**config.mk**
```make
export PLATFORM = ihp-sg13g2
export DESIGN_NAME = seg7_msg_sequencer
export DESIGN_NICKNAME = d
export VERILOG_FILES = /design/src/rtl/seg7_pkg.sv /design/src/rtl/seg7_msg_sequencer_msg_store.sv /design/src/rtl/seg7_msg_sequencer.sv
export SDC_FILE = /design/constraint.sdc
export NUM_CORES = 1
export LEC_CHECK = 0
export BUFFER_PORTS_ARGS = -buffer_cell sg13g2_buf_2
export CORE_AREA = 20 20 147 150
export DETAILED_ROUTE_END_ITERATION = 12
export DIE_AREA = 0 0 167 170
export GPL_TIMING_DRIVEN = 0
export PLACE_DENSITY = 0.92
export SYNTH_ARGS = -nofsm -noshare
export SYNTH_HDL_FRONTEND = slang
export SYNTH_SLANG_ARGS = --single-unit
export TNS_END_PERCENT = 50
```
**constraint.sdc**
```tcl
create_clock -name clk -period 4.6 [get_ports clk]
set_clock_uncertainty 0.2 [all_clocks]
set_input_delay 1.15 -clock clk [delete_from_list [all_inputs] [get_ports clk]]
set_output_delay 1.15 -clock clk [all_outputs]
set_load 0.02 [all_outputs]
```
**src/rtl/seg7_pkg.sv**
```systemverilog
// Shared letter codes, sequencer state encoding and the default banner
// used by the message sequencer and the 7-segment letter decoder.
package seg7_pkg;

    localparam logic [3:0] LTR_A     = 4'd0;
    localparam logic [3:0] LTR_B     = 4'd1;
    localparam logic [3:0] LTR_D     = 4'd2;
    localparam logic [3:0] LTR_U     = 4'd3;
    localparam logic [3:0] LTR_L     = 4'd4;
    localparam logic [3:0] LTR_DASH  = 4'd5;
    localparam logic [3:0] LTR_J     = 4'd6;
    localparam logic [3:0] LTR_O     = 4'd7;
    localparam logic [3:0] LTR_S     = 4'd8;
    localparam logic [3:0] LTR_E     = 4'd9;
    localparam logic [3:0] LTR_BLANK = 4'hF;

    // Highest code the decoder can render; anything above shows dark.
    localparam logic [3:0] LTR_MAX   = LTR_E;

    typedef enum logic [1:0] {
        ST_IDLE = 2'd0,
        ST_SHOW = 2'd1,
        ST_GAP  = 2'd2
    } state_t;

    // Reset content of a message slot: "ABDUL-JOSE" then blanks.
    function automatic logic [3:0] default_msg(input int idx);
        if (idx >= 0 && idx <= 9) begin
            return 4'(idx);
        end
        return LTR_BLANK;
    endfunction

endpackage

```
**src/rtl/seg7_msg_sequencer_msg_store.sv**
```systemverilog
// Small message register file: resets to the default banner, one synchronous
// write port and one combinational read port.
module msg_store
    import seg7_pkg::*;
#(
    parameter int MSG_DEPTH = 16,
    parameter int AW        = $clog2(MSG_DEPTH)
) (
    input  logic          clk,
    input  logic          rst,
    input  logic          wr_en,
    input  logic [AW-1:0] wr_addr,
    input  logic [3:0]    wr_data,
    input  logic [AW-1:0] rd_addr,
    output logic [3:0]    rd_data
);

    logic [3:0] mem_q [MSG_DEPTH];
    logic [3:0] mem_d [MSG_DEPTH];

    always_comb begin
        for (int i = 0; i < MSG_DEPTH; i++) begin
            mem_d[i] = mem_q[i];
        end
        if (wr_en) begin
            mem_d[wr_addr] = wr_data;
        end
    end

    always_ff @(posedge clk or posedge rst) begin
        if (rst) begin
            for (int i = 0; i < MSG_DEPTH; i++) begin
                mem_q[i] <= default_msg(i);
            end
        end else begin
            for (int i = 0; i < MSG_DEPTH; i++) begin
                mem_q[i] <= mem_d[i];
            end
        end
    end

    // Combinational so a live write reaches the display one cycle later.
    assign rd_data = mem_q[rd_addr];

endmodule

```
**src/rtl/seg7_msg_sequencer.sv**
```systemverilog
// Steps through the stored message one letter at a time, showing each for
// DWELL cycles followed by an optional GAP of dark cycles.
module seg7_msg_sequencer
    import seg7_pkg::*;
#(
    parameter int MSG_DEPTH = 16,
    parameter int DWELL     = 12_000_000,
    parameter int GAP       = 3_000_000,
    parameter int AW        = $clog2(MSG_DEPTH)
) (
    input  logic          clk,
    input  logic          rst,
    input  logic          start,
    input  logic          stop,
    input  logic          loop_en,
    input  logic [AW:0]   msg_len,
    input  logic          wr_en,
    input  logic [AW-1:0] wr_addr,
    input  logic [3:0]    wr_data,
    output logic [3:0]    letter,
    output logic          blank,
    output logic          busy,
    output logic          done,
    output logic [AW-1:0] pos
);

    localparam int CNT_MAX = (DWELL > GAP) ? DWELL : GAP;
    localparam int CW      = $clog2(CNT_MAX + 1);
    localparam logic [CW-1:0] DWELL_LAST = CW'(DWELL - 1);
    localparam logic [CW-1:0] GAP_LAST   = (GAP > 0) ? CW'(GAP - 1) : '0;
    localparam logic [AW:0]   DEPTH_L    = (AW + 1)'(MSG_DEPTH);

    state_t        state_q, state_d;
    logic [AW-1:0] pos_q, pos_d;
    logic [AW:0]   len_q, len_d;
    logic [CW-1:0] cnt_q, cnt_d;
    logic [3:0]    letter_q, letter_d;
    logic          busy_q, busy_d;
    logic          done_q, done_d;

    logic [3:0]    rd_data;
    logic          rd_ok;
    logic [3:0]    shown;
    logic          show_end;
    logic          gap_end;
    logic          advance;
    logic          is_last;

    msg_store #(
        .MSG_DEPTH (MSG_DEPTH),
        .AW        (AW)
    ) u_store (
        .clk     (clk),
        .rst     (rst),
        .wr_en   (wr_en),
        .wr_addr (wr_addr),
        .wr_data (wr_data),
        .rd_addr (pos_q),
        .rd_data (rd_data)
    );

    assign rd_ok = (rd_data <= LTR_MAX);
    assign shown = rd_ok ? rd_data : LTR_A;

    always_comb begin
        state_d  = state_q;
        pos_d    = pos_q;
        len_d    = len_q;
        cnt_d    = cnt_q + CW'(1);
        letter_d = (state_q == ST_SHOW) ? shown : letter_q;
        done_d   = 1'b0;

        show_end = (state_q == ST_SHOW) && (cnt_q == DWELL_LAST);
        gap_end  = (state_q == ST_GAP) && (cnt_q == GAP_LAST);
        advance  = gap_end || (show_end && (GAP == 0));
        is_last  = !({1'b0, pos_q} < (len_q - (AW + 1)'(1)));

        case (state_q)
            ST_IDLE: begin
                cnt_d = '0;
                if (start && !stop && (msg_len != '0)) begin
                    state_d = ST_SHOW;
                    pos_d   = '0;
                    len_d   = (msg_len > DEPTH_L) ? DEPTH_L : msg_len;
                end
            end
            ST_SHOW: begin
                if (show_end && (GAP > 0)) begin
                    state_d = ST_GAP;
                    cnt_d   = '0;
                end
            end
            ST_GAP: begin
                state_d = ST_GAP;
            end
            default: begin
                state_d = ST_IDLE;
                cnt_d   = '0;
            end
        endcase

        if (advance) begin
            cnt_d = '0;
            if (!is_last) begin
                pos_d   = pos_q + AW'(1);
                state_d = ST_SHOW;
            end else if (loop_en) begin
                pos_d   = '0;
                state_d = ST_SHOW;
            end else begin
                pos_d   = '0;
                state_d = ST_IDLE;
                done_d  = 1'b1;
            end
        end

        // Abort overrides a coincident terminal count, so no done pulse.
        if (stop && (state_q != ST_IDLE)) begin
            state_d = ST_IDLE;
            pos_d   = '0;
            cnt_d   = '0;
            done_d  = 1'b0;
        end

        busy_d = (state_d != ST_IDLE);
    end

    always_ff @(posedge clk or posedge rst) begin
        if (rst) begin
            state_q  <= ST_IDLE;
            pos_q    <= '0;
            len_q    <= '0;
            cnt_q    <= '0;
            letter_q <= LTR_A;
            busy_q   <= 1'b0;
            done_q   <= 1'b0;
        end else begin
            state_q  <= state_d;
            pos_q    <= pos_d;
            len_q    <= len_d;
            cnt_q    <= cnt_d;
            letter_q <= letter_d;
            busy_q   <= busy_d;
            done_q   <= done_d;
        end
    end

    // During GAP and IDLE the last shown code is held while the display is dark.
    assign letter = (state_q == ST_SHOW) ? shown : letter_q;
    assign blank  = !((state_q == ST_SHOW) && rd_ok);
    assign busy   = busy_q;
    assign done   = done_q;
    assign pos    = pos_q;

endmodule

```
==> flow_summary.toml <==
[status]
status = "finished with violations"
violations = "fanout limit"

[placed_design]
io_buffer_count = 27
pre_cts_ws_ns = 1.14
gp_congestion = 0.506
dp_hpwl_um = 12600

[routing]
wire_per_inst_um = 28.8
firstDrtPassIters = 4
vias = 3798
highest_layer = "Metal5"
postRouteAntennaNets = 0
routed-wl-metal3_um = 6640
dr_wl_metal4_um = 840
drc = 0
totalWireLength_um = 16400
vias_per_cell = 6.65
first_iter_violations = 222
metal2_length_um = 8940

[setup_path]
r2r_setup_slack_ns = 2.27
end_kind = "output port"
critPathKind = "register to output port"
cp_data_required_time_ns = 3.25
critPathMaxFanout = 8
critPathLaunchType = "register"
cp.arrival_ns = 2.46

[sta]
rsz0062_at_grt = "false"
layout_setup_ws_ns = 0.791
slew_viol_final = 0
finalCritPeriodShare = 0.828
tightest_slew_ns = 0.561
drv_fanout = 1
hold_violations = 0
fmax_mhz = 263
final.min_clock_period_ns = 3.81
setup_viol = 0
max_slew_margin = 0.776
fin_tns_setup_ns = 0

[die]
die_w_um = 167
fp.dieH_um = 170
fp-row-count = 33
start_util = 0.601
coreArea_sq_um = 15800
well_tap_count = 0
ios = 30
die_area_sq_um = 28400

[synthesis]
syn_area_sq_um = 9490
synth_top_area_frac = 0.542
ys.flop_type = "dfrbpq_1"
synthTopCellsByArea = "dfrbpq_1, mux4_1, mux2_1"
muxShareOfSynthArea = 0.135
synth-simple-area-share = 0.165
avgSynthCellArea_sq_um = 19.4
synth_compound_area_frac = 0.0688
postSynthCellCount = 489
yosysTopAreaCell = "dfrbpq_1"
synth.distinct_cells = 31
yosysWarnings = 1
synth_comb_area_leader = "simple AND/OR/NAND/NOR gates"
synth_xor_area_frac = 0.0367
synth_seq_cells = 105
ys_seq_area_frac = 0.542
syn-num-nets = 508

[clocking]
post-cts-setup-buffers = 0
root_buffer = "buf_4"
htree_num_levels = 4
cts_buffers = 17
ctsHoldBuffers = 0
clk_latency_ns = 0.33
clkTransAtPathRegs_ns = 0.04
clkSinkCount = 105
cts_tree = "done"
cts_buffer_depth = 2
cts_resized = 0

[global_routing]
overflow = 0
groute.usage.overall = 0.0800
grt_pass1_wl_um = 26100
grt_pass1_vias = 3854
grt_max_degree = 17
antenna_found_initial = 0

[finish]
drive_gt1_frac = 0.103
antennaDiodeCount = 0
syn2layout_area_growth_pct = 9.48
nNetsFinal = 585

[flow_run]
max-cap-violations = 0

[power_and_ir_drop]
powerDensity_nw_per_um2 = 222
peakVddDrop_mv = 3.53
power.leakage_uw = 0.405

[min_path]
holdCritPathClass = "register to register"
## per-stage QoR
step / instance area (sq um) / utilization / cells / hold WS [ns] / power, uW
CTS: 10400 / 0.657 / 571 / 0.0889 / 2320
global route: 10400 / 0.657 / 571 / 0.103 / 2390
global placement: 9740 / 0.616 / 516 / 0.0720 / 1810
detailed placement: 9960 / 0.630 / 547 / 0.0787 / 1840
floorplan: 9490 / - / 489 / 0.0622 / 1740
finish: 10400 / 0.657 / 571 / 0.0849 / 2310
## final cells by class
| class | instances | area [sq um] |
|---|---|---|
| fillers | 718 | 5410 |
| flip-flops and latches | 105 | 5140 |
| multi-input cells | 323 | 3850 |
| repair buffers | 58 | 470 |
| clock buffers | 17 | 392 |
| plain buffers | 35 | 359 |
| inverters | 26 | 142 |
| clock inverters | 7 | 38.1 |
## cells by family after synthesis
logic type	count (synthesis)
AOI/OAI and AO/OA	67
xor gates and xnor gates	24
buffers and inverters	61
DFF	105
muxes	51
and+or+nand+nor	181
## where the power goes
part | internal (uW) | total [uW] | switching [uW]
clock | 267 | 483 | 215
sequential | 1450 | 1510 | 59.1
combinational | 157 | 318 | 160
## path summary, 6_finish.rpt
check | startpoint | to | cells past startpoint
max reg2reg | pos[0] | letter_q[0] | 9
min reg2reg | u_store.mem_q[4] | u_store.mem_q[4] | 2
max | pos[0] | letter[0] | 10
min in group asynchronous | rst | u_store.mem_q[34] | 4
max in group asynchronous | rst | u_store.mem_q[23] | 6
min | u_store.mem_q[4] | u_store.mem_q[4] | 2
## critical path, cell delays in order (launching register included)
cell and delay (ns):
dfrbpq_1 0.22, buf_1 0.21, buf_2 0.15, buf_1 0.33, buf_2 0.18, buf_1 0.25, mux4_1 0.30, o21ai_1 0.10
a22oi_1 0.12, o21ai_1 0.13, buf_2 0.13
## synthesized netlist by cell type, drive strengths merged (3+ instances only)
cell type  instances
nand3b             6
and4               3
a21oi             13
nand4              6
nor2b             12
nor4               4
nand3             10
xnor2              7
nor2              47
or2                4
and2               7
o21ai             40
xor2              17
a21o               9
inv               26
nand2b            13
buf               35
and3               4
nor3              11
mux2              33
dfrbpq           105
nand2             52
mux4              18
a22oi              4
## cells in the final DEF, fill, tap and decap left out
master,Yosys,routed
dfrbpq_1,105,105
buf_1,23,54
nand2_1,52,52
nor2_1,46,46
o21ai_1,40,40
inv_1,26,33
mux2_1,33,33
buf_2,5,32
buf_8,5,21
mux4_1,18,18
xor2_1,17,17
nand2b_1,13,13
a21oi_1,13,13
nor2b_1,12,12
nand3_1,10,10
nor3_1,9,9
a21o_1,9,9
and2_1,7,7
xnor2_1,7,7
nand3b_1,6,6
nand4_1,6,6
and3_1,4,4
nor4_1,4,4
a22oi_1,4,4
or2_1,4,4
buf_4,2,3
and4_1,3,3
or4_1,2,2
nor3_2,2,2
a221oi_1,1,1
nor2_2,1,1
## layer usage
| layer | global-route usage | vias to the layer above |
|---|---|---|
| Metal1 | - | 1931 |
| Metal2 | 0.222 | 1757 |
| Metal3 | 0.112 | 108 |
| Metal4 | 0 | 2 |
| Metal5 | 0 | - |
## sequential cells by signal, indices dropped and copies added (netlist names)
| name | flops |
|---|---|
| busy | 1 |
| pos | 4 |
| letter_q | 4 |
| cnt_q | 24 |
| done | 1 |
| u_store.mem_q | 64 |
| state_q | 2 |
| len_q | 5 |
(Power assumes the default switching activity.)
